This run uses the ASAP7 PDK with modified .lib files. The gates' delay, capacitance and power values were changed, so the results differ from those of the original ASAP7. The other PDK files (.lef, .gds, wire RC) are unchanged.

**src/rtl/uart_tx_8_if.sv**
```systemverilog
// Byte handshake between a data source (master) and the UART transmitter (slave).
interface uart_tx_8_if;
   logic [7:0] d_in;
   logic       d_valid;
   logic       d_ready;

   modport master (output d_in, output d_valid, input d_ready);
   modport slave  (input d_in, input d_valid, output d_ready);
endinterface

```
**src/rtl/uart_tx_8.sv**
```systemverilog
// 8N1 UART transmitter with valid/ready byte intake and registered serial output.
// Optional even parity bit enabled by defining UART_TX_PARITY_EN.
module uart_tx_8 #(
   parameter int unsigned CLKS_PER_BIT = 4
) (
   input  logic        clk,
   input  logic        reset,
   uart_tx_8_if.slave  dif,
   output logic        tx,
   output logic        busy
);

   localparam int unsigned CntW = (CLKS_PER_BIT > 1) ? $clog2(CLKS_PER_BIT) : 1;
   localparam logic [CntW-1:0] CntMax = CntW'(CLKS_PER_BIT - 1);

   typedef enum logic [2:0] {
      StIdle,
      StStart,
      StData,
`ifdef UART_TX_PARITY_EN
      StParity,
`endif
      StStop
   } state_e;

   state_e          state_q, state_d;
   logic [CntW-1:0] cnt_q, cnt_d;
   logic [2:0]      idx_q, idx_d;
   logic [7:0]      shift_q, shift_d;
   logic            tx_q, tx_d;
   logic            bit_done;
`ifdef UART_TX_PARITY_EN
   logic            parity_q, parity_d;
`endif

   assign bit_done    = (cnt_q == CntMax);
   assign dif.d_ready = (state_q == StIdle);
   assign busy        = (state_q != StIdle);
   assign tx          = tx_q;

   // tx_d is the line level for the state being entered, so tx is glitch-free.
   always_comb begin
      state_d = state_q;
      cnt_d   = cnt_q;
      idx_d   = idx_q;
      shift_d = shift_q;
      tx_d    = tx_q;
`ifdef UART_TX_PARITY_EN
      parity_d = parity_q;
`endif
      if (state_q != StIdle) begin
         cnt_d = bit_done ? '0 : cnt_q + CntW'(1);
      end
      unique case (state_q)
         StIdle: begin
            if (dif.d_valid) begin
               state_d = StStart;
               shift_d = dif.d_in;
               tx_d    = 1'b0;
               cnt_d   = '0;
               idx_d   = '0;
`ifdef UART_TX_PARITY_EN
               parity_d = ^dif.d_in;
`endif
            end
         end
         StStart: begin
            if (bit_done) begin
               state_d = StData;
               tx_d    = shift_q[0];
            end
         end
         StData: begin
            if (bit_done) begin
               if (idx_q == 3'd7) begin
`ifdef UART_TX_PARITY_EN
                  state_d = StParity;
                  tx_d    = parity_q;
`else
                  state_d = StStop;
                  tx_d    = 1'b1;
`endif
               end else begin
                  idx_d   = idx_q + 3'd1;
                  shift_d = {1'b0, shift_q[7:1]};
                  tx_d    = shift_q[1];
               end
            end
         end
`ifdef UART_TX_PARITY_EN
         StParity: begin
            if (bit_done) begin
               state_d = StStop;
               tx_d    = 1'b1;
            end
         end
`endif
         StStop: begin
            if (bit_done) begin
               state_d = StIdle;
               tx_d    = 1'b1;
            end
         end
         default: begin
            state_d = StIdle;
            tx_d    = 1'b1;
         end
      endcase
   end

   always_ff @(posedge clk) begin
      if (reset) begin
         state_q <= StIdle;
         cnt_q   <= '0;
         idx_q   <= '0;
         shift_q <= '0;
         tx_q    <= 1'b1;
`ifdef UART_TX_PARITY_EN
         parity_q <= 1'b0;
`endif
      end else begin
         state_q <= state_d;
         cnt_q   <= cnt_d;
         idx_q   <= idx_d;
         shift_q <= shift_d;
         tx_q    <= tx_d;
`ifdef UART_TX_PARITY_EN
         parity_q <= parity_d;
`endif
      end
   end

endmodule

```
**src/flat_wrapper.sv**
```systemverilog
// flat-port wrapper written by rule: the top's interface ports become plain ports
module uart_tx_8_flat 
#(
   parameter int unsigned CLKS_PER_BIT = 4
)
  (clk, reset, tx, busy, dif_d_in, dif_d_valid, dif_d_ready);
  uart_tx_8_if dif_i ();
  input  logic clk;
  input  logic reset;
  output logic tx;
  output logic busy;
  input wire logic [$bits(dif_i.d_in)-1:0] dif_d_in;
  input wire logic [$bits(dif_i.d_valid)-1:0] dif_d_valid;
  output wire logic [$bits(dif_i.d_ready)-1:0] dif_d_ready;
  assign dif_i.d_in = dif_d_in;
  assign dif_i.d_valid = dif_d_valid;
  assign dif_d_ready = dif_i.d_ready;
  uart_tx_8 #(.CLKS_PER_BIT(CLKS_PER_BIT)) u_core (.clk(clk), .reset(reset), .dif(dif_i), .tx(tx), .busy(busy));
endmodule
```
**config.mk**
```make
export PLATFORM = asap7
export DESIGN_NAME = uart_tx_8_flat
export DESIGN_NICKNAME = d
export VERILOG_FILES = /design/src/rtl/uart_tx_8_if.sv /design/src/rtl/uart_tx_8.sv /design/src/flat_wrapper.sv
export SDC_FILE = /design/constraint.sdc
export NUM_CORES = 1
export LEC_CHECK = 0
export BC_NLDM_LIB_FILES = /design/modified/asap7sc7p5t_AO_RVT_FF_nldm_211120.lib /design/modified/asap7sc7p5t_INVBUF_RVT_FF_nldm_220122.lib /design/modified/asap7sc7p5t_OA_RVT_FF_nldm_211120.lib /design/modified/asap7sc7p5t_SIMPLE_RVT_FF_nldm_211120.lib /design/modified/asap7sc7p5t_SEQ_RVT_FF_nldm_220123.lib
export BUFFER_PORTS_ARGS = -buffer_cell BUFx3_ASAP7_75t_R
export CORE_UTILIZATION = 51
export CORNER = BC
export CTS_BUF_LIST = BUFx4_ASAP7_75t_R BUFx8_ASAP7_75t_R
export DETAILED_ROUTE_END_ITERATION = 16
export GPL_TIMING_DRIVEN = 0
export PLACE_DENSITY = 0.74
export SYNTH_ARGS = -nofsm -noshare
export SYNTH_HDL_FRONTEND = slang
export SYNTH_SLANG_ARGS = --single-unit
export TNS_END_PERCENT = 50
```
**constraint.sdc**
```tcl
# times in ps, capacitances in fF
create_clock -name clk -period 350 [get_ports clk]
set_clock_uncertainty 15 [all_clocks]
set_input_delay 35 -clock clk [delete_from_list [all_inputs] [get_ports clk]]
set_output_delay 35 -clock clk [all_outputs]
set_load 1 [all_outputs]
```
**asap7_excerpts/config.mk**
```make
# Some lines of asap7/config.mk
# The design's config.mk overrides what is set with ?=.
export DONT_USE_CELLS          = *x1p*_ASAP7* *xp*_ASAP7*
export DONT_USE_CELLS          += SDF* ICG*
export IO_PLACER_H             ?= M4
export IO_PLACER_V             ?= M5
export PLACE_DENSITY ?= 0.60
export MIN_ROUTING_LAYER       ?= M2
export MIN_CLK_ROUTING_LAYER   ?= M4
export MAX_ROUTING_LAYER       ?= M7
```
**asap7_excerpts/tech.lef**
```lef
# Some lines of asap7/lef/asap7_tech_1x_201209.lef
LAYER M1
  TYPE ROUTING ;
  DIRECTION VERTICAL ;
  PITCH 0.036 ;
  WIDTH 0.018 ;
END M1
LAYER M2
  TYPE ROUTING ;
  DIRECTION HORIZONTAL ;
  WIDTH 0.018 ;
  PITCH 0.045 0.036 ;
END M2
LAYER M3
  TYPE ROUTING ;
  DIRECTION VERTICAL ;
  PITCH 0.036 ;
  WIDTH 0.018 ;
END M3
LAYER M4
  TYPE ROUTING ;
  DIRECTION HORIZONTAL ;
  PITCH 0.048 ;
  WIDTH 0.024 ;
END M4
LAYER M5
  TYPE ROUTING ;
  DIRECTION VERTICAL ;
  PITCH 0.048 ;
  WIDTH 0.024 ;
END M5
LAYER M6
  TYPE ROUTING ;
  DIRECTION HORIZONTAL ;
  PITCH 0.064 ;
  WIDTH 0.032 ;
END M6
LAYER M7
  TYPE ROUTING ;
  DIRECTION VERTICAL ;
  PITCH 0.064 ;
  WIDTH 0.032 ;
  TYPE ROUTING ;
  DIRECTION VERTICAL ;
END M7
# Some lines of asap7/lef/asap7sc7p5t_28_R_1x_220121a.lef
SITE asap7sc7p5t
  CLASS CORE ;
  SIZE 0.054 BY 0.270 ;
END asap7sc7p5t
```
**asap7_excerpts/setRC.tcl**
```tcl
# Some lines of asap7/setRC.tcl
# kohm/um and fF/um, for estimates until the routed wires are extracted.
set_layer_rc -layer M2 -resistance 4.62311E-02 -capacitance 1.84542E-01
set_layer_rc -layer M3 -resistance 3.63251E-02 -capacitance 1.53955E-01
set_layer_rc -layer M4 -resistance 2.03083E-02 -capacitance 1.89434E-01
set_layer_rc -layer M5 -resistance 1.93005E-02 -capacitance 1.71593E-01
set_layer_rc -layer M6 -resistance 1.18619E-02 -capacitance 1.76146E-01
set_layer_rc -layer M7 -resistance 1.25311E-02 -capacitance 1.47030E-01
set_wire_rc -signal -resistance 3.23151E-02 -capacitance 1.73323E-01
set_wire_rc -clock -resistance 5.13971E-02 -capacitance 1.44549E-01
```
**asap7_excerpts/modified/cells.lib**
```liberty
/* modified .lib: these are not the original PDK's values */
/* Excerpt of the modified library that the flow read. Cells: for some kinds of gate, the type with
   the most instances after synthesis (run 1). Some cells of the worst setup path after synthesis
   (run 1) are included. Delay tables are given for some arcs of that path, cut to the rows and
   columns near its slews and loads. Of an arc's conditions, only those that set its delay on the
   path are kept. The other tables are samples, cut to their first index points. Units and nominal
   conditions, the same in each file, are given once. Other cells, attributes and tables are
   omitted. */
/* /design/modified/asap7sc7p5t_AO_RVT_FF_nldm_211120.lib (modified) */
library (asap7sc7p5t_AO_RVT_FF_nldm_211120) {
  delay_model : table_lookup;
  capacitive_load_unit (1,ff);
  leakage_power_unit : "1pW";
  time_unit : "1ps";
  voltage_unit : "1V";
  nom_voltage : 0.77;
  lu_table_template (delay_template_7x7_x1) {
    variable_1 : input_net_transition;
    variable_2 : total_output_net_capacitance;
  }
  power_lut_template (power_template_7x7_x1) {
    variable_1 : input_transition_time;
    variable_2 : total_output_net_capacitance;
  }
  cell (AO21x1_ASAP7_75t_R) {
    area : 0.08748;
    leakage_power () {
      value : 110.72;
    }
    pin (Y) {
      direction : output;
      function : "(A1 * A2) + (B)";
      max_capacitance : 46.08;
      timing () {
        related_pin : "A2";
        timing_sense : positive_unate;
        timing_type : combinational;
        cell_rise (delay_template_7x7_x1) {
          index_1 ("5, 10, 20");
          index_2 ("0.72, 1.44");
          values ( \
            "8.92116, 10.5558", \
            "9.91656, 11.549", \
            "11.4792, 13.1516" \
          );
        }
      }
      internal_power () {
        related_pin : "B";
        when : "(!A1 * !A2)";
        rise_power (power_template_7x7_x1) {
          index_1 ("5, 10, 20");
          index_2 ("0.72, 1.44, 2.88");
          values ( \
            "0.203038, 0.212589, 0.220873", \
            "0.193289, 0.201149, 0.209722", \
            "0.18758, 0.194705, 0.20376" \
          );
        }
      }
    }
    pin (A1) {
      direction : input;
      capacitance : 0.651008;
    }
    pin (A2) {
      direction : input;
      capacitance : 0.665882;
    }
    pin (B) {
      direction : input;
      capacitance : 0.666186;
    }
  }
}
/* /design/modified/asap7sc7p5t_INVBUF_RVT_FF_nldm_220122.lib (modified) */
library (asap7sc7p5t_INVBUF_RVT_FF_nldm_211120) {
  lu_table_template (delay_template_7x7_x1) {
    variable_1 : input_net_transition;
    variable_2 : total_output_net_capacitance;
  }
  cell (BUFx2_ASAP7_75t_R) {
    area : 0.0729;
    leakage_power () {
      value : 93.0671;
    }
    pin (Y) {
      direction : output;
      function : "A";
      max_capacitance : 92.16;
      timing () {
        related_pin : "A";
        timing_sense : positive_unate;
        timing_type : combinational;
        cell_rise (delay_template_7x7_x1) {
          index_1 ("10, 20");
          index_2 ("2.88, 5.76, 11.52");
          values ( \
            "10.0091, 12.4713, 17.1265", \
            "11.6401, 14.096, 18.7505" \
          );
        }
      }
    }
    pin (A) {
      direction : input;
      capacitance : 0.69245;
    }
  }
  cell (INVx1_ASAP7_75t_R) {
    area : 0.04374;
    leakage_power () {
      value : 59.6876;
    }
    pin (Y) {
      direction : output;
      function : "!A";
      max_capacitance : 46.08;
      timing () {
        related_pin : "A";
        timing_sense : negative_unate;
        timing_type : combinational;
        cell_rise (delay_template_7x7_x1) {
          index_1 ("5, 10");
          index_2 ("0.72, 1.44, 2.88");
          values ( \
            "2.72847, 3.76594, 5.79746", \
            "3.50493, 4.64938, 6.67175" \
          );
        }
      }
    }
    pin (A) {
      direction : input;
      capacitance : 0.60167;
    }
  }
}
/* /design/modified/asap7sc7p5t_OA_RVT_FF_nldm_211120.lib (modified) */
library (asap7sc7p5t_OA_RVT_FF_nldm_211120) {
  lu_table_template (delay_template_7x7_x1) {
    variable_1 : input_net_transition;
    variable_2 : total_output_net_capacitance;
  }
  cell (OA211x2_ASAP7_75t_R) {
    area : 0.11664;
    leakage_power () {
      value : 103.278;
    }
    pin (Y) {
      direction : output;
      function : "(A1 * B * C) + (A2 * B * C)";
      max_capacitance : 92.16;
      timing () {
        related_pin : "B";
        timing_sense : positive_unate;
        timing_type : combinational;
        when : "(A1 * !A2 * C)";
        cell_rise (delay_template_7x7_x1) {
          index_1 ("5, 10");
          index_2 ("1.44, 2.88");
          values ( \
            "17.3872, 19.8873", \
            "18.2741, 20.7734" \
          );
        }
      }
    }
    pin (A1) {
      direction : input;
      capacitance : 0.503284;
    }
    pin (A2) {
      direction : input;
      capacitance : 0.53049;
    }
    pin (B) {
      direction : input;
      capacitance : 0.406426;
    }
    pin (C) {
      direction : input;
      capacitance : 0.415953;
    }
  }
  cell (OA21x2_ASAP7_75t_R) {
    area : 0.10206;
    pin (Y) {
      direction : output;
      function : "(A1 * B) + (A2 * B)";
      max_capacitance : 92.16;
      timing () {
        related_pin : "A1";
        timing_sense : positive_unate;
        timing_type : combinational;
        cell_rise (delay_template_7x7_x1) {
          index_1 ("10, 20");
          index_2 ("2.88, 5.76");
          values ( \
            "17.2333, 21.0352", \
            "19.6699, 23.4641" \
          );
        }
      }
    }
    pin (A1) {
      direction : input;
      capacitance : 0.575072;
    }
    pin (A2) {
      direction : input;
      capacitance : 0.603096;
    }
    pin (B) {
      direction : input;
      capacitance : 0.591779;
    }
  }
}
/* /design/modified/asap7sc7p5t_SIMPLE_RVT_FF_nldm_211120.lib (modified) */
library (asap7sc7p5t_SIMPLE_RVT_FF_nldm_250407) {
  lu_table_template (delay_template_7x7) {
    variable_1 : input_net_transition;
    variable_2 : total_output_net_capacitance;
  }
  power_lut_template (power_template_7x7) {
    variable_1 : input_transition_time;
    variable_2 : total_output_net_capacitance;
  }
  cell (AND3x1_ASAP7_75t_R) {
    area : 0.08748;
    cell_leakage_power : 75.4443;
    leakage_power () {
      value : 75.4443;
    }
    pin (Y) {
      direction : output;
      function : "(A * B * C)";
      max_capacitance : 46.08;
      timing () {
        related_pin : "C";
        timing_sense : positive_unate;
        timing_type : combinational;
        cell_rise (delay_template_7x7) {
          index_1 ("5, 10, 20");
          index_2 ("2.88, 5.76");
          values ( \
            "14.5149, 19.3144", \
            "14.9153, 19.7103", \
            "15.6469, 20.4508" \
          );
        }
      }
      internal_power () {
        related_pin : "C";
        rise_power (power_template_7x7) {
          index_1 ("5, 10, 20");
          index_2 ("0.72, 1.44, 2.88");
          values ( \
            "0.441792, 0.45379, 0.468268", \
            "0.428765, 0.440634, 0.455156", \
            "0.416679, 0.424443, 0.43738" \
          );
        }
      }
    }
    pin (A) {
      direction : input;
      capacitance : 0.54879;
    }
    pin (B) {
      direction : input;
      capacitance : 0.514455;
    }
    pin (C) {
      direction : input;
      capacitance : 0.54215;
    }
  }
  cell (NAND2x1_ASAP7_75t_R) {
    area : 0.08748;
    cell_leakage_power : 145.315;
    leakage_power () {
      value : 145.315;
    }
    pin (Y) {
      direction : output;
      function : "(!A) + (!B)";
      max_capacitance : 46.08;
      timing () {
        related_pin : "A";
        timing_sense : negative_unate;
        timing_type : combinational;
        cell_rise (delay_template_7x7) {
          index_1 ("5, 10");
          index_2 ("0.72, 1.44, 2.88");
          values ( \
            "5.27336, 6.6349, 9.28152", \
            "6.38791, 7.75758, 10.4222" \
          );
        }
      }
    }
    pin (A) {
      direction : input;
      capacitance : 0.949502;
    }
    pin (B) {
      direction : input;
      capacitance : 0.950884;
    }
  }
  cell (NOR2x1_ASAP7_75t_R) {
    area : 0.08748;
    cell_leakage_power : 55.5062;
    leakage_power () {
      value : 55.5062;
    }
    pin (Y) {
      direction : output;
      function : "(!A * !B)";
      max_capacitance : 46.08;
      timing () {
        related_pin : "A";
        timing_sense : negative_unate;
        timing_type : combinational;
        cell_rise (delay_template_7x7) {
          index_1 ("5, 10");
          index_2 ("0.72, 1.44");
          values ( \
            "6.10934, 7.81028", \
            "7.20671, 8.96194" \
          );
        }
      }
    }
    pin (A) {
      direction : input;
      capacitance : 1.03497;
    }
    pin (B) {
      direction : input;
      capacitance : 1.04898;
    }
  }
  cell (OR3x1_ASAP7_75t_R) {
    area : 0.08748;
    cell_leakage_power : 85.9119;
    leakage_power () {
      value : 85.9119;
    }
    pin (Y) {
      direction : output;
      function : "(A) + (B) + (C)";
      max_capacitance : 46.08;
      timing () {
        related_pin : "A";
        timing_sense : positive_unate;
        timing_type : combinational;
        cell_rise (delay_template_7x7) {
          index_1 ("5, 10, 20");
          index_2 ("0.72, 1.44");
          values ( \
            "9.18669, 11.1008", \
            "10.4808, 12.3974", \
            "12.2485, 14.1927" \
          );
        }
      }
    }
    pin (A) {
      direction : input;
      capacitance : 0.522956;
    }
    pin (B) {
      direction : input;
      capacitance : 0.49055;
    }
    pin (C) {
      direction : input;
      capacitance : 0.517014;
    }
  }
  cell (XNOR2x2_ASAP7_75t_R) {
    area : 0.16038;
    cell_leakage_power : 174.432;
    leakage_power () {
      value : 174.432;
    }
    pin (Y) {
      direction : output;
      function : "(A * B) + (!A * !B)";
      max_capacitance : 92.16;
      timing () {
        related_pin : "A";
        timing_sense : non_unate;
        timing_type : combinational;
        cell_rise (delay_template_7x7) {
          index_1 ("5, 10");
          index_2 ("1.44, 2.88, 5.76");
          values ( \
            "12.8559, 14.2617, 16.7856", \
            "13.5722, 14.9814, 17.5027" \
          );
        }
      }
    }
    pin (A) {
      direction : input;
      capacitance : 1.26622;
    }
    pin (B) {
      direction : input;
      capacitance : 1.18678;
    }
  }
}
/* /design/modified/asap7sc7p5t_SEQ_RVT_FF_nldm_220123.lib (modified) */
library (asap7sc7p5t_SEQ_RVT_FF_nldm_220123) {
  lu_table_template (delay_template_7x7) {
    variable_1 : input_net_transition;
    variable_2 : total_output_net_capacitance;
  }
  power_lut_template (passive_power_template_7x1) {
    variable_1 : input_transition_time;
  }
  cell (DFFHQNx1_ASAP7_75t_R) {
    area : 0.2916;
    leakage_power () {
      value : 281.805;
    }
    pin (QN) {
      direction : output;
      function : "IQN";
      max_capacitance : 46.08;
      timing () {
        related_pin : "CLK";
        timing_sense : non_unate;
        timing_type : rising_edge;
        cell_rise (delay_template_7x7) {
          index_1 ("5, 10");
          index_2 ("0.72, 1.44, 2.88");
          values ( \
            "18.9027, 20.7683, 23.8184", \
            "19.7836, 21.6268, 24.6804" \
          );
        }
      }
    }
    pin (CLK) {
      direction : input;
      capacitance : 0.443708;
      internal_power () {
        when : "(!D * !QN)";
        fall_power (passive_power_template_7x1) {
          index_1 ("5, 10");
          values ( \
            "1.04381, 1.03539" \
          );
        }
      }
    }
    pin (D) {
      direction : input;
      capacitance : 0.528147;
    }
    ff (IQN,IQNN) {
      clocked_on : "CLK";
      next_state : "!D";
    }
  }
}
```
Results with the modified .lib:
* After elaboration in Yosys (flattened, before gate mapping) *
Cells that the tools add are included.

cells by class
  shift-type cells = 0
  multiply operators = 0
  mux-type cells = 24
  order comparisons = 0
  divide/modulo/power cells = 0
  bitwise logic cells = 0
  $add $sub $neg = 2
  reductions and logical operators = 6
  eq/ne operators = 11

operators with widths
  operator                                                count
  two-way mux 3 bit                                       8
  two-way mux 8 bit                                       3
  case mux 8 bit (2 select lines)                         1
  case mux 3 bit (4 select lines)                         1
  two-way mux 2 bit                                       4
  inequality test 2 x 1 -> 1 bit (second input constant)  4
  AND reduction 4 bit                                     2
  == test 3 x 2 -> 1 bit (second input constant)          2
  case mux 3 bit (2 select lines)                         1
  two-way mux 1 bit                                       5
  AND reduction 5 bit                                     1
  inequality test 2 bit (second input constant)           2
  case mux 1 bit (4 select lines)                         1
  adder 3 x 1 -> 3 bit (second input constant)            1
  == test 3 x 1 -> 1 bit (second input constant)          1
  == test 3 bit (second input constant)                   1
  zero test 3 bit                                         1
  nonzero test 3 bit                                      1
  adder 2 x 1 -> 2 bit (second input constant)            1
  == test 2 bit (second input constant)                   1
  nonzero test 2 bit                                      1

storage, ports and cells
  word-level logic and storage cells = 48
  register bits = 17
  latch bits = 0
  memories kept = 0
  memory bits (writable) = 0
  memory bits (read-only) = 0

* Depth between registers and ports, before layout *
Gate-level depths: netlist (run 1).

  depth after elaboration = 5
  depth in mapped cells = 5

* Least setup slack after synthesis (run 1) *
No wires, ideal clock.

  kind = in2reg
  start point = input dif_d_valid
  end point = register u_core.idx_q[1]
  setup time = 8.4 ps
  data required time = 326.6 ps
  arrival time = 106.9 ps
  slack = 219.7 ps
  stages on the path = 5
  buffers on the path = 1
  path through = AND3x1 OA21x2 BUFx2 AO21x1 OA211x2

on the way
  word-level cells in the longest chain between the ends = 2

ends and longest elaborated chain
  what                                    line                source
  start: declaration                      flat_wrapper.sv:13  input wire logic [$bits(dif_i.d_valid)-1:0] dif_d_valid;
  inequality test 2 bit (no source line)  -
  AND reduction 4 bit (no source line)    -
  end signal: assignment                  uart_tx_8.sv:124    idx_q <= idx_d;
  end: declaration                        uart_tx_8.sv:28     logic [2:0] idx_q, idx_d;

No other way between the ends.
A chain may end at the register's enable or synchronous reset.

* Worst setup path after layout (run 1) *
  start point = register u_core.state_q[0]
  end point = register u_core.shift_q[3]

on the way
  word-level cells in the longest chain between the ends = 3
  elaborated cells between the ends (all ways) = 8

ends and longest elaborated chain
  what                                                                  line              source
  start: declaration                                                    uart_tx_8.sv:26   state_e state_q, state_d;
  start signal: assignment                                              uart_tx_8.sv:113  state_q <= StIdle;
  start signal: assignment                                              uart_tx_8.sv:122  state_q <= state_d;
  == test 3 x 2 -> 1 bit / zero test 3 bit (equally long branches)      uart_tx_8.sv:54   unique case (state_q)
  inequality test 2 bit (no source line), or another cell as far along  -
  AND reduction 4 bit (no source line)                                  -
  end signal: assignment                                                uart_tx_8.sv:125  shift_q <= shift_d;
  end: declaration                                                      uart_tx_8.sv:29   logic [7:0] shift_q, shift_d;

Parallel ways exist; a longest one is shown, timed or not.

* Use of the excerpt's cells after synthesis (run 1) *
instances and area
  library cell                   count  total area (µm²)
  AO21x1                         18     1.575
  DFFHQNx1                       16     4.666
  INVx1                          16     0.700
  AND3x1                         10     0.875
  OA211x2                        7      0.816
  OR3x1                          6      0.525
  OA21x2                         5      0.510
  NAND2x1                        4      0.350
  NOR2x1                         4      0.350
  BUFx2                          3      0.219
  XNOR2x2                        1      0.160
  types not in the excerpt (10)  13     1.502
  all cells                      103    12.247

* Cell delays on the worst setup path before layout (run 1) *
No wires, ideal clock.

launch
  kind = in2reg
  input arrival = 35.0 ps

arcs
  library cell  timing arc  transitions   input slew (ps)  fanout  load capacitance (fF)  cell delay (ps)  output arrival (ps)
  AND3x1        C -> Y      rise -> rise  0.0              5       3.01                   14.3             49.3
  OA21x2        A1 -> Y     rise -> rise  13.4             3       3.31                   18.6             68.0
  BUFx2         A -> Y      rise -> rise  12.5             10      6.54                   13.5             81.5
  AO21x1        A2 -> Y     rise -> rise  13.4             1       0.41                   9.7              91.2
  OA211x2       B -> Y      rise -> rise  4.4              1       0.53                   15.7             106.9

end of the path
  arrival time = 106.9 ps
  data required time = 326.6 ps
  slack = 219.7 ps

Results with the modified .lib:
==> results of run 1 <==
## area by class of cell
class                           count  area, sq um  share of cell area (%)
Multi-Input combinational cell     67         6.58                    44.5
Sequential cell                    16         4.67                    31.6
Timing Repair Buffer               13         1.14                    7.69
Tap cell                           34        0.991                    6.71
Inverter                           16        0.700                    4.73
Clock buffer                        4        0.408                    2.76
Buffer                              4        0.306                    2.07
## logic make-up (layout without fill, tap and decap cells)
group	after synthesis	count (layout)	share of synthesized area [%]
compound gates	35	35	29.4
simple gates	31	31	23.0
flops	16	16	38.1
xor+xnor	1	1	1.31
buf+inv	20	37	8.21
## synthesized netlist by cell type, drive strengths merged
master / count
AO21: 18
AND2: 3
OR2: 1
INV: 16
NOR2: 4
DFFHQN: 16
AOI211: 2
AND4: 1
OR3: 6
OAI21: 1
NAND2: 5
AND3: 10
AOI21: 1
BUF: 4
AO32: 1
OA21: 5
XNOR2: 1
AND5: 1
OA211: 7
## flip-flops by register name (all words and copies together) (netlist names)
register        flops
u_core.cnt_q        2
u_core.state_q      2
u_core.idx_q        3
u_core.shift_q      8
u_core.tx           1
## power groups by stage
stage | sequential [mW] | combinational [mW] | clock [mW]
3_5_place_dp | 0.113 | 0.0359 | 0
2_1_floorplan | 0.112 | 0.0271 | 0
5_1_grt | 0.111 | 0.0371 | 0.0588
3_3_place_gp | 0.113 | 0.0356 | 0
4_1_cts | 0.111 | 0.0360 | 0.0564
6_report | 0.111 | 0.0359 | 0.0561
## per-layer routing
metal | share of wire [%] | global-route usage (%)
M6 | 0 | 0
M4 | 9.7 | 3.52
M7 | 0 | 0
M5 | 1.8 | 1.40
M2 | 39 | 12.9
M3 | 49 | 11.4
## worst min-delay path by stage
stage / start / to / slack (ps) / depth (start not counted)
floorplan: u_core.cnt_q[1] / u_core.cnt_q[1] / 9 / 1
global placement: u_core.cnt_q[1] / u_core.cnt_q[1] / 10 / 1
detailed placement: u_core.cnt_q[1] / u_core.cnt_q[1] / 10 / 1
CTS: reset / u_core.cnt_q[0] / 4 / 2
global route: reset / u_core.cnt_q[0] / 4 / 2
finish: reset / u_core.cnt_q[0] / 4 / 2
## layout by cell type (no fill, tap or decap)
cell	instances
AO21x1_ASAP7_75t_R	18
INVx1_ASAP7_75t_R	16
DFFHQNx1_ASAP7_75t_R	16
BUFx3_ASAP7_75t_R	14
AND3x1_ASAP7_75t_R	10
OA211x2_ASAP7_75t_R	7
OR3x1_ASAP7_75t_R	6
OA21x2_ASAP7_75t_R	5
NAND2x1_ASAP7_75t_R	4
NOR2x1_ASAP7_75t_R	4
BUFx4_ASAP7_75t_R	4
BUFx2_ASAP7_75t_R	3
AND2x2_ASAP7_75t_R	3
AOI211x1_ASAP7_75t_R	2
NAND2x2_ASAP7_75t_R	1
AND5x1_ASAP7_75t_R	1
OR2x2_ASAP7_75t_R	1
AND4x1_ASAP7_75t_R	1
XNOR2x2_ASAP7_75t_R	1
AO32x1_ASAP7_75t_R	1
AOI21x1_ASAP7_75t_R	1
OAI21x1_ASAP7_75t_R	1
## per-stage QoR
stage	hold WS (ps)	instance area [sq um]	total power, mW	setup WS, ps	util, %
final	4.23	14.8	0.203	214	66.3
after global routing	3.59	14.8	0.207	211	66.3
after CTS	4.11	14.8	0.203	216	66.3
after detailed placement	10.5	14.4	0.149	208	64.4
after global placement	10.4	14.4	0.148	207	64.4
after floorplan	9.49	12.2	0.139	220	-
==> impl_results.md, run 1 <==
- Count of TritonRoute iterations in the first routing pass: 2
- Area added between synthesis and finish: 20.7%
- Switching power total: 35.5 uW
- Core region area: 22.3 sq um
- Number of routed nets with antenna violations: 0
- Clock latency reported for the late side of the worst-skew pair: 22 ps
- Highest Clock Rate: 7.36 GHz
- Combinational share of power: 17.7%
- Vias in the first global route: 904
- Slowest library cell on the worst path: DFFHQNx1_ASAP7_75t_R
- Hold Crit Class: in2reg
- Number of placed I/O pins: 14
- Buffers plus inverters on the worst setup path: 1
- Maximum buffer depth of the clock tree: 2
- Cell area after synthesis: 12.2 sq um
- Crit path max fanout: 10
- Total Die Area: 47.6 sq um
- Clock network fraction of total power: 27.7%
- Share of final-layout standard cells stronger than drive strength 1: 32.5%
- Crit path arrival time: 140 ps
- Global-route wire length before repair: 374 um
- Mapped Nets: 114
- Placed instance count: 150
- Power Internal: 167 uW
- TritonCTS clock tree: done
- Post-detailed-routing wire length: 217 um
- Largest stage delay, worst path: 31 ps
- Avg Inst Size Synth: 0.119 sq um
- Floorplan die height: 6.90 um
- TritonCTS Sinks: 16
- Synthesized flop and latch total: 16
- Via count: 949
- Sequential share of the synthesized area: 38.1%
- Worst path top cell family by delay: compound AO/OA/AOI/OAI gates
- Final setup viols: 0
- Routed length on M2: 84 um
- Synth area leaders: DFFHQNx1_ASAP7_75t_R, AO21x1_ASAP7_75t_R, AND3x1_ASAP7_75t_R
- Reg2reg path depth: 5
- Reg clk slew, reported paths: 8 ps
- IR Drop Worst-Case VDD: 6.01 mV
- Share of the cycle needed by the critical path after routing: 38.8%
- FF-to-FF Start: u_core.state_q[0]
- Slew at the pin closest to its max-slew limit: 30.6 ps
- Count of instances resized after the clock tree is built: 0
- Critical Path End: u_core.shift_q[3]
- Setup tns final: 0 ps
- Number of slew-limit violations in the final report: 0
- Port bufs: 13
- Critical path depth in cells: 5
- Worst-path cell chain: AOI211x1 -> OA21x2 -> BUFx2 -> AO21x1 -> OA211x2
- Sequential cell fraction of total power: 54.6%
- Non-filler cells in the finished layout: 154
- Cell count after synthesis: 103
- Total number of H-tree levels: 1
- Critical R2R Capture: u_core.shift_q[3]
- CP Launch Point: u_core.state_q[0]
- Startpoint-to-endpoint class of the critical path: reg2reg
- Yosys top cell area share: 38.1%
- Leading area contributor after synthesis: DFFHQNx1_ASAP7_75t_R
- M4 wire len: 21 um
- Power density over the cells: 13700 nW/um^2
- Post-cts hold buffer count: 0
- Antenna diode count: 0
- Detailed-placement wirelength estimate: 165 um
- Number of DRC violations after detailed routing: 0
- Worst Setup End Kind: flop
- Placer congestion estimate: 0.487
- Overall overflow remaining after global route: 0
- Initial drt markers: 15
- Initial Utilization: 54.9%
- Buffer type at the clock tree root: BUFx4_ASAP7_75t_R
- Final critical-path required period: 136 ps
- MaxCap Viol Count: 0
- Crit start category: flop
- Die span in x: 6.90 um
- Post-CTS setup repair buffer count: 0
- Run status: complete, no violations
- Final hold violation count: 0
- Pin count of the biggest net entering global routing: 11
- Leak: 12.7 nW
- Wire length per cell: 1.41 um
- FILL cells: 136
- Switching power share of the total: 17.5%
- Count of synthesis-stage warnings from yosys: 1
- M3 wire len: 106 um
- Setup repair after global routing missed its margin: false
- Required time of the worst setup path: 354 ps
- Overall Global Routing Usage: 5.97%
- Minimum setup slack among reg-to-reg paths: 214 ps
- Tightest slew margin relative to the limit: 90.4%
- Row count: 17
- Count of distinct cell types in the synthesized netlist: 21
- Via-to-Cell Ratio: 6.16
- Layout net count: 132
- Clock buffer count from CTS: 3
Note: power is estimated with default switching activity, not from simulation.
==> run 2: changes to the inputs <==
- clock period: 350 -> 140 ps (I/O delays scaled with it)
Results with the modified .lib:
==> impl_results.md, run 2 (synthesized netlist as in run 1, its figures left out) <==
- Setup repair after global routing missed its margin: false
- Highest Clock Rate: 7.40 GHz
- Critical path depth in cells: 5
- Wire length per cell: 1.36 um
- Pin count of the biggest net entering global routing: 11
- Crit path max fanout: 10
- Hold Crit Class: in2reg
- Clock latency reported for the late side of the worst-skew pair: 22 ps
- Minimum setup slack among reg-to-reg paths: 5 ps
- Post-CTS setup repair buffer count: 0
- Worst Setup End Kind: flop
- MaxCap Viol Count: 0
- Count of TritonRoute iterations in the first routing pass: 2
- Via count: 982
- Area added between synthesis and finish: 25.5%
- Initial Utilization: 54.9%
- Port bufs: 13
- Startpoint-to-endpoint class of the critical path: reg2reg
- Core occupancy in the finished layout: 68.9%
- Tightest slew margin relative to the limit: 90.5%
- Leak: 13.1 nW
- CP Launch Point: u_core.state_q[0]
- FF-to-FF Start: u_core.state_q[0]
- Layout net count: 140
- Largest register by flop count: u_core.shift_q
- Core region area: 22.3 sq um
- Final non-filler cell area: 15.4 sq um
- Total number of H-tree levels: 1
- Number of DRC violations after detailed routing: 0
- Largest stage delay, worst path: 31 ps
- Clock buffer count from CTS: 3
- Overall Global Routing Usage: 6.22%
- Share of the cycle needed by the critical path after routing: 96.6%
- Setup tns final: 0 ps
- Placed instance count: 150
- Final hold violation count: 0
- Reg2reg path depth: 5
- TritonCTS clock tree: done
- Row count: 17
- Detailed-placement wirelength estimate: 165 um
- Final total power: 513 uW
- Slowest library cell on the worst path: DFFHQNx1_ASAP7_75t_R
- Number of slew-limit violations in the final report: 0
- Critical R2R Capture: u_core.shift_q[3]
- Run status: complete, no violations
- Worst hold-check slack: 3.39 ps
- Placer congestion estimate: 0.487
- Required time of the worst setup path: 144 ps
- Overall overflow remaining after global route: 0
- IR Drop Worst-Case VDD: 15.1 mV
- Number of routed nets with antenna violations: 0
- Floorplan die height: 6.90 um
- Worst-path cell chain: AOI211x1 -> OA21x2 -> BUFx2 -> AO21x1 -> OA211x2
- Crit start category: flop
- Number of placed I/O pins: 14
- Top flop regs: u_core.shift_q x8, u_core.idx_q x3
- Non-filler cells in the finished layout: 162
- Buffers plus inverters on the worst setup path: 1
- Global-route wire length before repair: 391 um
- Critical Path End: u_core.shift_q[3]
- Slew at the pin closest to its max-slew limit: 30.4 ps
- Final critical-path required period: 135 ps
- Post-placement cell area: 14.4 sq um
- Via-to-Cell Ratio: 6.06
- Post-detailed-routing wire length: 221 um
- Reg clk slew, reported paths: 8 ps
- Leading cell type in the layout, fill and taps excluded: AO21x1_ASAP7_75t_R
- Worst path top cell family by delay: compound AO/OA/AOI/OAI gates
- Final setup viols: 0
- Least setup slack across all paths after layout: 4.81 ps
- Share of final-layout standard cells stronger than drive strength 1: 36.7%
- Power density over the cells: 33400 nW/um^2
- TritonCTS Sinks: 16
- Crit path arrival time: 139 ps
- Pre-CTS setup slack: 4.97 ps
- Antenna diode count: 0
- Total Die Area: 47.6 sq um
- Most frequent cells in the layout: AO21x1_ASAP7_75t_R, INVx1_ASAP7_75t_R, DFFHQNx1_ASAP7_75t_R
- Vias in the first global route: 953
- Buffer type at the clock tree root: BUFx4_ASAP7_75t_R
- Initial drt markers: 24
- Flip-flop count of the largest register after layout: 8
- Die span in x: 6.90 um
- Maximum buffer depth of the clock tree: 2
[run 2: cell count changes in the layout (fill, tap and decap cells not counted), sizes merged]
cell,previous run,this run
BUF,21,29
[run 2: cell type report]
cell class,count,area [sq um]
inverters,16,0.700
plain buffers,4,0.306
repair buffers,21,1.72
fillers,132,6.94
flip-flops and latches,16,4.67
well taps,34,0.991
clock buffers,4,0.408
multi-input cells,67,6.58
[run 2: worst min-delay path by stage]
stage	start	to	slack [ps]	cells after the start
after floorplan	reset	u_core.cnt_q[0]	-4	1
after global placement	reset	u_core.cnt_q[0]	6	2
after detailed placement	reset	u_core.cnt_q[0]	6	2
after CTS	dif_d_in[4]	u_core.shift_q[4]	3	4
after global routing	dif_d_in[4]	u_core.shift_q[4]	3	4
final	dif_d_in[4]	u_core.shift_q[4]	3	4
[run 2: timing repair]
item | 4_1_cts | 5_1_grt
hold buffers | 8 | 0
endpoints found under the hold margin | 5 | 0
gates resized for setup | 0 | 0
[run 2: routing by layer]
metal  wire [um]  up-vias  global-route usage [%]
M7             0        -                       0
M6             0        0                       0
M5             4        0                    1.40
M4            21       10                    3.43
M3           108       57                    12.3
M2            86      510                    13.2
M1             -      405                       -
[run 2: power breakdown]
group | total (mW) | switching, mW | leakage (nW) | internal [mW]
logic | 0.0968 | 0.0333 | 7.91 | 0.0635
registers | 0.276 | 0.00688 | 4.82 | 0.269
clock network | 0.140 | 0.0499 | 0.326 | 0.0903
[run 2: worst register-to-register path: stages (launching register included)]
cell and delay (ps):
DFFHQNx1_ASAP7_75t_R 31, AOI211x1_ASAP7_75t_R 17, OA21x2_ASAP7_75t_R 22, BUFx2_ASAP7_75t_R 15, AO21x1_ASAP7_75t_R 12, OA211x2_ASAP7_75t_R 21
==> run 3: changes to the inputs <==
- BUFFER_PORTS_ARGS: -buffer_cell BUFx3_ASAP7_75t_R -> default
- CELL_PAD_IN_SITES_DETAIL_PLACEMENT: default -> 0
- CELL_PAD_IN_SITES_GLOBAL_PLACEMENT: default -> 1
- CORE_UTILIZATION: 51 -> 49
- DONT_BUFFER_PORTS: default -> 1
- PLACE_DENSITY: 0.74 -> default
- PLACE_DENSITY_LB_ADDON: default -> 0.1
Results with the modified .lib:
==> impl_results.md, run 3 (synthesized netlist as in run 1, its figures left out) <==
- Run status: complete, no violations
- Final non-filler cell area: 15.0 sq um
- Largest register by flop count: u_core.shift_q
- Setup repair after global routing missed its margin: false
- Detailed-placement wirelength estimate: 156 um
- Hold Crit Class: in2reg
- TritonCTS Sinks: 16
- Antenna diode count: 0
- Number of stages on the worst hold path: 4
- Overall Global Routing Usage: 6.06%
- Floorplan die height: 7.00 um
- Slowest library cell on the worst path: DFFHQNx1_ASAP7_75t_R
- Placer congestion estimate: 0.489
- Wire length per cell: 1.42 um
- IR Drop Worst-Case VDD: 11.7 mV
- Startpoint-to-endpoint class of the critical path: reg2reg
- Leak: 12.6 nW
- Largest stage delay, worst path: 31 ps
- Number of routed nets with antenna violations: 0
- Setup tns final: 0 ps
- Number of placed I/O pins: 14
- Pin count of the biggest net entering global routing: 11
- Buffers plus inverters on the worst setup path: 1
- Clock latency reported for the late side of the worst-skew pair: 22 ps
- Slew at the pin closest to its max-slew limit: 28.5 ps
- Worst path top cell family by delay: compound AO/OA/AOI/OAI gates
- Port bufs: 0
- Initial Utilization: 50.7%
- Die span in x: 7.00 um
- Post-placement cell area: 13.3 sq um
- Global-route wire length before repair: 377 um
- Most frequent cells in the layout: BUFx2_ASAP7_75t_R, AO21x1_ASAP7_75t_R, INVx1_ASAP7_75t_R, DFFHQNx1_ASAP7_75t_R, AND3x1_ASAP7_75t_R
- Share of the cycle needed by the critical path after routing: 96.0%
- Core occupancy in the finished layout: 62.2%
- Worst Setup End Kind: flop
- Worst-path cell chain: AOI211x1 -> OA21x2 -> BUFx2 -> AO21x1 -> OA211x2
- Number of slew-limit violations in the final report: 0
- Post-CTS setup repair buffer count: 0
- Post-detailed-routing wire length: 228 um
- Core region area: 24.1 sq um
- Total Die Area: 49.0 sq um
- Leading cell type in the layout, fill and taps excluded: BUFx2_ASAP7_75t_R
- Critical path depth in cells: 5
- Final total power: 509 uW
- Via count: 948
- Crit path max fanout: 10
- Final critical-path required period: 134 ps
- Final hold violation count: 0
- MaxCap Viol Count: 0
- Top flop regs: u_core.shift_q x8, u_core.idx_q x3
- Overall overflow remaining after global route: 0
- Count of TritonRoute iterations in the first routing pass: 2
- Area added between synthesis and finish: 22.6%
- TritonCTS clock tree: done
- Crit path arrival time: 139 ps
- Crit start category: flop
- Reg2reg path depth: 5
- Buffer type at the clock tree root: BUFx4_ASAP7_75t_R
- Number of DRC violations after detailed routing: 0
- Initial drt markers: 21
- Total number of H-tree levels: 1
- Required time of the worst setup path: 144 ps
- Clock buffer count from CTS: 3
- Share of final-layout standard cells stronger than drive strength 1: 35.2%
- Tightest slew margin relative to the limit: 91.1%
- FILL cells: 130
- Via-to-Cell Ratio: 5.89
- Maximum buffer depth of the clock tree: 2
- Final setup viols: 0
- Row count: 18
- Highest Clock Rate: 7.44 GHz
- Reg clk slew, reported paths: 9 ps
- Vias in the first global route: 898
- Power density over the cells: 33900 nW/um^2
- Flip-flop count of the largest register after layout: 8
- Layout net count: 137
[run 3: changes by cell type in the layout (fill, tap and decap cells not counted)]
| cell | delta |
|---|---|
| BUFx3_ASAP7_75t_R | -13 |
| BUFx2_ASAP7_75t_R | +10 |
[run 3: layer usage]
metal | vias to the layer above | share of wire, % | global-route usage (%) | wire length (um)
M7 | - | 0 | 0 | 0
M6 | 0 | 0 | 0 | 0
M5 | 0 | 1.8 | 2.24 | 4
M4 | 7 | 7.9 | 2.02 | 18
M3 | 46 | 46 | 11.4 | 105
M2 | 496 | 43 | 14.1 | 99
M1 | 399 | - | - | -
[run 3: worst reg2reg max path: stages (launching register included)]
cell	delay (ps)
DFFHQNx1_ASAP7_75t_R	31
AOI211x1_ASAP7_75t_R	17
OA21x2_ASAP7_75t_R	22
BUFx2_ASAP7_75t_R	15
AO21x1_ASAP7_75t_R	12
OA211x2_ASAP7_75t_R	21
[run 3: power breakdown]
group	switching (mW)	leakage, nW	internal (mW)
Sequential	0.00672	4.82	0.269
Clock	0.0543	0.326	0.0904
Combinational	0.0323	7.42	0.0559
[run 3: per-stage QoR]
stage               std cells  setup slack, ps  hold WS (ps)
finish                    161             5.60         0.863
global route              161             2.18          2.70
CTS                       160             6.10        0.0577
detailed placement        139             5.03         -3.06
global placement          139             4.74         -3.07
floorplan                 103             11.8         -3.50
[run 3: final timing paths]
path / to / slack [ps] / from
worst max-delay path: u_core.shift_q[0] / 6 / u_core.state_q[0]
worst min-delay path: u_core.shift_q[4] / 0.9 / reset
worst max register to register: u_core.shift_q[0] / 6 / u_core.state_q[0]
worst min register to register: u_core.shift_q[7] / 12 / u_core.shift_q[7]
[run 3: what timing repair did]
action                    in CTS  in global routing
hold endpoints to repair      15                  1
hold buffers                  17                  1
resized for setup              0                  0
[run 3: layout make-up]
class / count / area [sq um] / share of cell area, %
Inverter: 16 / 0.700 / 4.66
Buffer: 4 / 0.306 / 2.04
Tap cell: 36 / 1.05 / 6.99
Timing Repair Buffer: 18 / 1.31 / 8.74
Multi-Input combinational cell: 67 / 6.58 / 43.8
Sequential cell: 16 / 4.67 / 31.1
Clock buffer: 4 / 0.408 / 2.72
